**src/rtl/uart_bus_bridge_pkg.sv**
```systemverilog
// Shared command/reply byte codes, FSM state encoding and byte-lane helpers
// for the UART-to-bus bridge.
package uart_bus_bridge_pkg;

    localparam logic [7:0] CMD_WRITE = 8'h57;
    localparam logic [7:0] CMD_READ  = 8'h52;
    localparam logic [7:0] RSP_OK    = 8'h4B;
    localparam logic [7:0] RSP_BAD   = 8'h3F;
    localparam logic [7:0] RSP_TMO   = 8'h21;

    typedef enum logic [2:0] {
        ST_IDLE,
        ST_ADDR,
        ST_DATA,
        ST_BUS,
        ST_REPLY
    } state_t;

    function automatic logic [31:0] put_lane(input logic [31:0] word,
                                             input logic [1:0]  lane,
                                             input logic [7:0]  b);
        logic [31:0] w;
        w = word;
        w[8*lane +: 8] = b;
        return w;
    endfunction

    function automatic logic [7:0] get_lane(input logic [31:0] word,
                                            input logic [1:0]  lane);
        return word[8*lane +: 8];
    endfunction

endpackage

```
**src/rtl/uart_bus_bridge.sv**
```systemverilog
// Frame decoder turning UART command bytes into single-word bus loads/stores
// and streaming the reply bytes back through a ready/enable handshake.
module uart_bus_bridge
    import uart_bus_bridge_pkg::*;
#(
    parameter int unsigned BUS_TIMEOUT = 255
) (
    input  logic        clk,
    input  logic        rst,
    input  logic [7:0]  rx_byte,
    input  logic        rx_byte_ready,
    output logic [7:0]  tx_byte,
    output logic        tx_en,
    input  logic        tx_ready,
    output logic [31:0] bus_addr,
    output logic [31:0] bus_wdata,
    input  logic [31:0] bus_rdata,
    output logic        bus_store,
    output logic        bus_load,
    input  logic        bus_ack
);

    localparam int unsigned   TW       = $clog2(BUS_TIMEOUT + 1);
    localparam logic [TW-1:0] TMO_LAST = TW'(BUS_TIMEOUT - 1);

    state_t        state, state_n;
    logic [1:0]    cnt, cnt_n;
    logic          is_write, is_write_n;
    logic [31:0]   addr_n, wdata_n;
    logic [31:0]   reply, reply_n;
    logic [1:0]    reply_last, reply_last_n;
    logic [TW-1:0] tmo, tmo_n;
    logic [7:0]    tx_byte_n;
    logic          tx_en_n, load_n, store_n;
    logic          enter_reply;
    logic [31:0]   reply_word;
    logic [1:0]    reply_word_last;

    always_ff @(posedge clk or posedge rst) begin
        if (rst) begin
            state      <= ST_IDLE;
            cnt        <= '0;
            is_write   <= 1'b0;
            bus_addr   <= '0;
            bus_wdata  <= '0;
            reply      <= '0;
            reply_last <= '0;
            tmo        <= '0;
            tx_byte    <= '0;
            tx_en      <= 1'b0;
            bus_load   <= 1'b0;
            bus_store  <= 1'b0;
        end else begin
            state      <= state_n;
            cnt        <= cnt_n;
            is_write   <= is_write_n;
            bus_addr   <= addr_n;
            bus_wdata  <= wdata_n;
            reply      <= reply_n;
            reply_last <= reply_last_n;
            tmo        <= tmo_n;
            tx_byte    <= tx_byte_n;
            tx_en      <= tx_en_n;
            bus_load   <= load_n;
            bus_store  <= store_n;
        end
    end

    always_comb begin
        state_n         = state;
        cnt_n           = cnt;
        is_write_n      = is_write;
        addr_n          = bus_addr;
        wdata_n         = bus_wdata;
        reply_n         = reply;
        reply_last_n    = reply_last;
        tmo_n           = tmo;
        tx_byte_n       = tx_byte;
        tx_en_n         = tx_en;
        load_n          = bus_load;
        store_n         = bus_store;
        enter_reply     = 1'b0;
        reply_word      = '0;
        reply_word_last = '0;

        case (state)
            ST_IDLE: begin
                if (rx_byte_ready) begin
                    cnt_n = '0;
                    if (rx_byte == CMD_WRITE || rx_byte == CMD_READ) begin
                        is_write_n = (rx_byte == CMD_WRITE);
                        state_n    = ST_ADDR;
                    end else begin
                        enter_reply = 1'b1;
                        reply_word  = {24'h0, RSP_BAD};
                    end
                end
            end
            ST_ADDR: begin
                if (rx_byte_ready) begin
                    addr_n = put_lane(bus_addr, cnt, rx_byte);
                    cnt_n  = cnt + 2'd1;
                    if (cnt == 2'd3) begin
                        if (is_write) begin
                            state_n = ST_DATA;
                        end else begin
                            state_n = ST_BUS;
                            load_n  = 1'b1;
                            tmo_n   = '0;
                        end
                    end
                end
            end
            ST_DATA: begin
                if (rx_byte_ready) begin
                    wdata_n = put_lane(bus_wdata, cnt, rx_byte);
                    cnt_n   = cnt + 2'd1;
                    if (cnt == 2'd3) begin
                        state_n = ST_BUS;
                        store_n = 1'b1;
                        tmo_n   = '0;
                    end
                end
            end
            ST_BUS: begin
                // Ack is tested before the timeout so a same-cycle ack completes normally.
                if (bus_ack) begin
                    load_n      = 1'b0;
                    store_n     = 1'b0;
                    enter_reply = 1'b1;
                    if (is_write) begin
                        reply_word = {24'h0, RSP_OK};
                    end else begin
                        reply_word      = bus_rdata;
                        reply_word_last = 2'd3;
                    end
                end else if (tmo == TMO_LAST) begin
                    load_n      = 1'b0;
                    store_n     = 1'b0;
                    enter_reply = 1'b1;
                    reply_word  = {24'h0, RSP_TMO};
                end else begin
                    tmo_n = tmo + 1'b1;
                end
            end
            ST_REPLY: begin
                if (tx_en) begin
                    if (!tx_ready) begin
                        tx_en_n = 1'b0;
                        if (cnt == reply_last) begin
                            state_n = ST_IDLE;
                            cnt_n   = '0;
                        end else begin
                            cnt_n = cnt + 2'd1;
                        end
                    end
                end else if (tx_ready) begin
                    tx_en_n   = 1'b1;
                    tx_byte_n = get_lane(reply, cnt);
                end
            end
            default: state_n = ST_IDLE;
        endcase

        // First reply byte launches on the entry edge when the transmitter is idle.
        if (enter_reply) begin
            state_n      = ST_REPLY;
            reply_n      = reply_word;
            reply_last_n = reply_word_last;
            cnt_n        = '0;
            if (tx_ready) begin
                tx_en_n   = 1'b1;
                tx_byte_n = reply_word[7:0];
            end
        end
    end

endmodule

```
**config.mk**
```make
export PLATFORM = asap7
export DESIGN_NAME = uart_bus_bridge
export DESIGN_NICKNAME = d
export VERILOG_FILES = /design/src/rtl/uart_bus_bridge_pkg.sv /design/src/rtl/uart_bus_bridge.sv
export SDC_FILE = /design/constraint.sdc
export NUM_CORES = 1
export LEC_CHECK = 0
export BUFFER_PORTS_ARGS = -buffer_cell BUFx2_ASAP7_75t_R
export CAP_MARGIN = 20
export CORE_UTILIZATION = 40
export CORNER = BC
export CTS_BUF_LIST = BUFx4_ASAP7_75t_R
export DETAILED_ROUTE_END_ITERATION = 7
export PLACE_DENSITY_LB_ADDON = 0.12
export SYNTH_ARGS = -nofsm -noshare
export SYNTH_HDL_FRONTEND = slang
export SYNTH_SLANG_ARGS = --single-unit
```
**constraint.sdc**
```tcl
# times in ps, capacitances in fF
create_clock -name clk -period 290 [get_ports clk]
set_clock_uncertainty 15 [all_clocks]
set_input_delay 29 -clock clk [delete_from_list [all_inputs] [get_ports clk]]
set_output_delay 29 -clock clk [all_outputs]
set_load 2 [all_outputs]
```
==> impl_metrics.yaml, run 1 <==
cells_and_area:
  final_util_pct: 52.67
  most-common-layout-cells: "BUFx2, DFFASRHQNx1, TIEHIx1"
  n_fill_cell: 1226
  fin_cells: 1088
  num_antenna_cells: 0
  drive_gt1_share_pct: 36.53
  syn2layout_area_growth_pct: 28.36
  nets: 1013
  mostFrequentLayoutCell: "BUFx2"
  regArea_sq_um: 46.25
  multi_input_area_sq_um: 33.21
logic_synthesis:
  ys_seq_area_share_pct: 52.06
  yosysWarnings: 1
  ys_types: 33
  avgSynthCellArea_sq_um: 0.1408
  syn_inst: 631
  synth.cell_area_sq_um: 88.84
  ys_ff_latch: 122
drt:
  ant_nets: 0
  drc: 0
  dr.first_iter.drc_count: 177
  drtPass1Iterations: 4
  wire_per_inst_microns: 1.874
  via_per_inst: 6.281
  wirelength_mm: 2.039
  vias: 6834
setup_path:
  critPathLaunch: "state[2]"
  slowest_delay_ps: 63
  r2r_cells: 5
  criticalPathCategory: "reg2reg"
  worstPathMaxFanout: 14
  startpoint_type: "flip-flop"
  crit_family: "simple AND/OR/NAND/NOR gates"
  cp_slowest_cell: "DFFASRHQNx1"
  end_kind: "flip-flop"
  cp_data_required_time_ps: 314
  cp.buffers_inverters: 0
  path_depth: 5
  cp_cell_sequence: "AND3x1 > OA21x2 > OR3x2 > OR4x1 > OAI21x1"
  critPathCapture: "tmo[1]"
  reg2reg_setup_slack_ps: 39
  arrival_ps: 275
  timing.rr.start: "state[2]"
  r2r_end: "tmo[1]"
power:
  comb_power_share_pct: 41.9
  p_sw_share_pct: 38.47
  pwr-share-seq_pct: 38.0
  power_leakage_nw: 56.24
  power.switching_mw: 0.8045
  irDropWorstVdd_mv: 5.406
  p_int_mw: 1.286
  clkPwrFrac_pct: 20.1
  p_per_area_mw_per_mm2: 18340
floorplan:
  die_area_sq_um: 285.7
  start_util_pct: 41.03
  die_w_microns: 16.90
  io_pins: 120
  core-area_sq_um: 216.5
  dieHeight_microns: 16.90
  row_count: 54
timing:
  fin_crit_ps: 250.6
  finalHoldViolations: 0
  holdWs_ps: 1.741
  tightest_slew_ps: 121.4
  setup_viol: 0
  final_max_slew_viol_count: 0
  rsz0062_at_grt: "no"
  finalCritPeriodShare_pct: 86.43
  worst_slack_ps: 39.36
  fmax_mhz: 3990
  slew_headroom_pct: 62.05
  fin_setup_tns_ps: 0
grt:
  track_usage_pct: 8.886
  grt_overflow: 0
  grt_pass1_vias: 6535
  grt_max_degree: 49
  grt_pass1_wl_mm: 3.264
clocking:
  cts_tree: "built"
  clockRootBuffer: "BUFx4"
  path_clk_slew_ps: 16
  clock_sinks: 122
  cts_buffer_depth: 2
  cts_buffers: 17
  insertion_delay_ps: 56
  htree_num_levels: 4
hold_path:
  hp-class: "in2async"
outcome:
  status: "complete, no violations"
placement:
  gp_congestion: 0.5380
  hpwl_mm: 1.395
  io_buffers: 119
  pre_cts_slack_ps: 42.93
  placed_cells: 948
run:
  drv_cap: 0
-- power groups by stage --
stage                     Combinational, mW  Sequential [mW]  Clock, mW
after global routing                  0.923            0.803      0.445
after floorplan                       0.673            0.792          0
after CTS                             0.881            0.795      0.427
after detailed placement              0.852            0.809          0
final                                 0.876            0.794      0.420
after global placement                0.847            0.808          0
-- kinds of logic after synthesis --
family / share of synthesized area (%)
compound gates: 20.73
xor+xnor: 0.1805
fa+ha+maj: 0.1477
buf+inv: 10.50
flops: 52.06
other cells: 0.04924
simple gates: 16.33
-- stage by stage --
step                power, mW  area, sq um
detailed placement      1.662        103.3
global placement        1.656        103.3
floorplan               1.465        94.13
global route            2.171        114.0
finish                  2.091        114.0
CTS                     2.103        113.8
-- synthesized netlist by cell type --
| cell | n | area, sq um |
|---|---|---|
| AND2x2 | 6 | 0.5249 |
| AND3x1 | 13 | 1.137 |
| AND3x2 | 3 | 0.3062 |
| AND4x1 | 5 | 0.5103 |
| AND5x1 | 1 | 0.1166 |
| AO21x1 | 60 | 5.249 |
| AO221x1 | 2 | 0.2916 |
| AO31x2 | 1 | 0.2333 |
| AO32x1 | 29 | 3.383 |
| AOI21x1 | 9 | 1.050 |
| AOI22x1 | 1 | 0.1458 |
| BUFx2 | 20 | 1.458 |
| BUFx3 | 13 | 1.137 |
| BUFx4f | 4 | 0.4666 |
| BUFx6f | 5 | 0.7290 |
| DFFASRHQNx1 | 122 | 46.25 |
| INVx1 | 121 | 5.293 |
| INVx2 | 1 | 0.05832 |
| INVx3 | 1 | 0.07290 |
| INVx6 | 1 | 0.1166 |
| MAJx2 | 1 | 0.1312 |
| NAND2x1 | 54 | 4.724 |
| NAND2x2 | 1 | 0.1458 |
| NOR2x1 | 49 | 4.287 |
| OA211x2 | 17 | 1.983 |
| OA21x2 | 47 | 4.797 |
| OAI21x1 | 11 | 1.283 |
| OR2x2 | 6 | 0.5249 |
| OR3x1 | 22 | 1.925 |
| OR3x2 | 1 | 0.1021 |
| OR4x1 | 2 | 0.2041 |
| TIEHIx1 | 1 | 0.04374 |
| XNOR2x2 | 1 | 0.1604 |
-- registers in the layout (all words and copies together), names as in the netlist --
| name | flops |
|---|---|
| is_write | 1 |
| cnt | 2 |
| bus_store | 1 |
| bus_addr | 32 |
| tx_en | 1 |
| tmo | 8 |
| reply_last | 1 |
| bus_load | 1 |
| bus_wdata | 32 |
| tx_byte | 8 |
| reply | 32 |
| state | 3 |
-- metal layers --
metal,global-route usage [%],wire [microns]
M5,2.229,59
M2,19.56,757
M7,0,0
M6,0,0
M3,18.66,1028
M4,2.856,194
-- worst reg2reg max path, stage by stage, from the launching register on --
cell,delay (ps)
DFFASRHQNx1,63
AND3x1,40
OA21x2,30
OR3x2,46
OR4x1,36
OAI21x1,7
-- worst min path at each step --
| stage | end | cells after the start |
|---|---|---|
| CTS | tx_byte[2] | 3 |
| finish | bus_wdata[29] | 4 |
| global route | bus_addr[5] | 4 |
| detailed placement | bus_store | 1 |
| floorplan | reply[15] | 1 |
| global placement | bus_store | 1 |
-- cell type report --
class | instances | area share, %
inverter | 124 | 4.884
multi-input combinational | 342 | 29.13
clock inverter | 13 | 0.8567
sequential | 122 | 40.56
clock buffer | 18 | 1.611
tap | 108 | 2.762
tie | 122 | 4.680
timing repair buffer | 239 | 15.52
-- what timing repair did --
item | CTS | global route
endpoints found under the hold margin | 124 | 4
hold buffers | 106 | 3
resized for setup | 0 | 0
setup buffers | 0 | 0
(Power assumes the default switching activity.)
==> inputs of run 2 (changes only) <==
--- a/config.mk
+++ b/config.mk
@@ -5,6 +5,7 @@
 export SDC_FILE = /design/constraint.sdc
 export NUM_CORES = 1
 export LEC_CHECK = 0
+export ABC_AREA = 1
 export BUFFER_PORTS_ARGS = -buffer_cell BUFx2_ASAP7_75t_R
 export CAP_MARGIN = 20
 export CORE_UTILIZATION = 40
@@ -15,3 +16,4 @@
 export SYNTH_ARGS = -nofsm -noshare
 export SYNTH_HDL_FRONTEND = slang
 export SYNTH_SLANG_ARGS = --single-unit
+export TNS_END_PERCENT = 20
==> impl_metrics.yaml, run 2 <==
logic_synthesis:
  synth_common_cells: "INVx1, DFFASRHQNx1, AO21x1"
  ys_ff_latch: 122
  ys_seq_area_share_pct: 49.67
  syn_inst: 665
  synthXorXnorAreaFrac_pct: 0.6890
  synthAdderAreaFrac_pct: 0
  synth_top_cell_area_share_pct: 49.67
  ys_types: 32
  avgSynthCellArea_sq_um: 0.1400
  yosys.area_share.simple_pct: 20.03
  synth.cell_area_sq_um: 93.11
  synth_comb_area_leader: "simple AND/OR/NAND/NOR gates"
  synth_top_cell_by_area: "DFFASRHQNx1"
  ys_dominant_reg_cell: "DFFASRHQNx1"
  async_flop_share_pct: 100.0
  synth_compound_area_share_pct: 19.73
  yosysWarnings: 1
  synth.most_common_cell: "INVx1"
  synth_area_leaders: "DFFASRHQNx1, AO21x1, NOR2x1"
power:
  power_leakage_nw: 55.81
  power.switching_mw: 1.119
  irDropWorstVdd_mv: 6.336
  comb_power_share_pct: 48.0
  p_per_area_mw_per_mm2: 22680
  p_sw_share_pct: 41.15
  p_int_mw: 1.600
  pwr-share-seq_pct: 35.5
  clkPwrFrac_pct: 16.5
timing:
  finalCritPeriodShare_pct: 87.60
  rsz0062_at_grt: "no"
  fin_crit_ps: 254.0
  final_max_slew_viol_count: 0
  finalHoldViolations: 0
  setup_viol: 0
  worst_slack_ps: 35.97
  slew_headroom_pct: 61.85
  fin_setup_tns_ps: 0
  fmax_mhz: 3937
  tightest_slew_ps: 122.1
drt:
  drc: 0
  via_per_inst: 6.140
  ant_nets: 0
  wirelength_mm: 2.047
  vias: 7012
  drtPass1Iterations: 4
  wire_per_inst_microns: 1.792
  dr.first_iter.drc_count: 160
clocking:
  cts_tree: "built"
  clockRootBuffer: "BUFx4"
  htree_num_levels: 4
  cts_buffers: 17
  insertion_delay_ps: 55
  path_clk_slew_ps: 18
  cts-resized-gates: 0
  clock_sinks: 122
  cts_buffer_depth: 2
floorplan:
  core-area_sq_um: 230.2
  io_pins: 120
  die_area_sq_um: 297.8
  row_count: 56
  dieHeight_microns: 17.26
  start_util_pct: 40.44
  die_w_microns: 17.26
setup_path:
  slowest_delay_ps: 74
  cp_cell_sequence: "NAND2x2 > INVx5 > NAND2x2 > BUFx3 > AO32x1 > BUFx2"
  path_depth: 6
  end_kind: "flip-flop"
  crit_top_cell: "NAND2x2"
  cp_slowest_cell: "DFFASRHQNx1"
  arrival_ps: 281
  criticalPathCategory: "reg2reg"
  crit_family: "flip-flops"
  cp.buffers_inverters: 3
  reg2reg_setup_slack_ps: 36
  r2r_cells: 6
  startpoint_type: "flip-flop"
  worstPathMaxFanout: 25
  cp_data_required_time_ps: 317
cells_and_area:
  most-common-layout-cells: "BUFx2, INVx1, DFFASRHQNx1, TIEHIx1, AO21x1"
  n_fill_cell: 1300
  syn2layout_area_growth_pct: 28.80
  num_antenna_cells: 0
  reg_top3: "bus_addr: 32 flops, bus_wdata: 32 flops, reply: 32 flops"
  multi_input_area_sq_um: 37.66
  regArea_sq_um: 46.25
  final_util_pct: 52.08
  mostFrequentLayoutCell: "BUFx2"
  nets: 1062
  drive_gt1_share_pct: 31.36
grt:
  grt_overflow: 0
  grt_pass1_wl_mm: 3.295
  grt_pass1_vias: 6562
  track_usage_pct: 8.592
  grt_max_degree: 53
hold_path:
  min_path_cells: 4
  hp-class: "in2reg"
placement:
  pre_cts_slack_ps: 43.45
  gp_congestion: 0.5667
  io_buffers: 119
  hpwl_mm: 1.473
outcome:
  status: "complete, no violations"
run:
  drv_cap: 0
run 2: cell types whose count changed after synthesis, moves of 11 or more:
cell / previous run / this run
OAI21x1: 11 / 22
OA21x2: 47 / 13
OA211x2: 17 / 1
AO22x1: 0 / 16
NOR2x1: 49 / 79
INVx1: 121 / 134
AO21x1: 60 / 88
NAND3x1: 0 / 15
OR3x1: 22 / 1
run 2: repair_timing:
action | in CTS | in global routing
endpoints found under the hold margin | 88 | 3
hold buffers | 106 | 2
endpoints found under the setup margin | 0 | 0
setup buffers | 0 | 0
run 2: path summary, 6_finish.rpt:
kind / startpoint / endpoint
worst min-delay path: bus_ack / reply_last[0]
worst max register to register: state[2] / reply[25]
worst min register to register: reply[1] / reply[1]
max in group asynchronous: rst / tx_en
worst max-delay path: state[2] / reply[25]
min in group asynchronous: rst / bus_wdata[1]
run 2: kinds of logic (layout without fill, tap and decap cells):
kind of cell | count (synthesis) | after routing
AOI/OAI and AO/OA | 179 | 179
and+or+nand+nor | 189 | 189
buffers and inverters | 170 | 414
xor gates and xnor gates | 4 | 4
other | 1 | 122
DFF | 122 | 122
run 2: cell type report:
cell class / count / area share, %
multi-input combinational: 372 / 31.40
timing repair buffer: 239 / 14.77
inverter: 143 / 5.398
tap: 112 / 2.723
sequential: 122 / 38.57
clock buffer: 18 / 1.532
tie: 122 / 4.450
clock inverter: 14 / 1.155
run 2: worst min-delay path, cell delays in order:
cell     delay (ps)
BUFx2            13
NAND3x1          15
NOR2x1           12
AO21x1           15
run 2: power groups by stage:
stage	combinational (mW)	sequential, mW	clock [mW]
floorplan	1.01	0.961	0
finish	1.31	0.964	0.449
global placement	1.23	0.978	0
global route	1.38	0.976	0.472
CTS	1.31	0.965	0.455
detailed placement	1.23	0.980	0
run 2: metrics by stage:
step / hold WS, ps / instance area [sq um] / cells / total power [mW]
after floorplan: 15.64 / 98.40 / 786 / 1.968
after global placement: 22.97 / 108.8 / 1002 / 2.206
after detailed placement: 23.28 / 108.8 / 1002 / 2.212
after CTS: 0.1621 / 119.8 / 1140 / 2.732
after global routing: 0.3857 / 119.9 / 1142 / 2.828
final: 2.410 / 119.9 / 1142 / 2.719
run 2: routing by layer:
layer | track usage [%] | vias to the layer above | routed length [microns]
M7 | 0 | - | 0
M6 | 0 | 0 | 0
M5 | 2.358 | 0 | 57
M4 | 2.331 | 65 | 147
M3 | 17.62 | 336 | 1015
M2 | 19.76 | 3908 | 825
M1 | - | 2703 | -
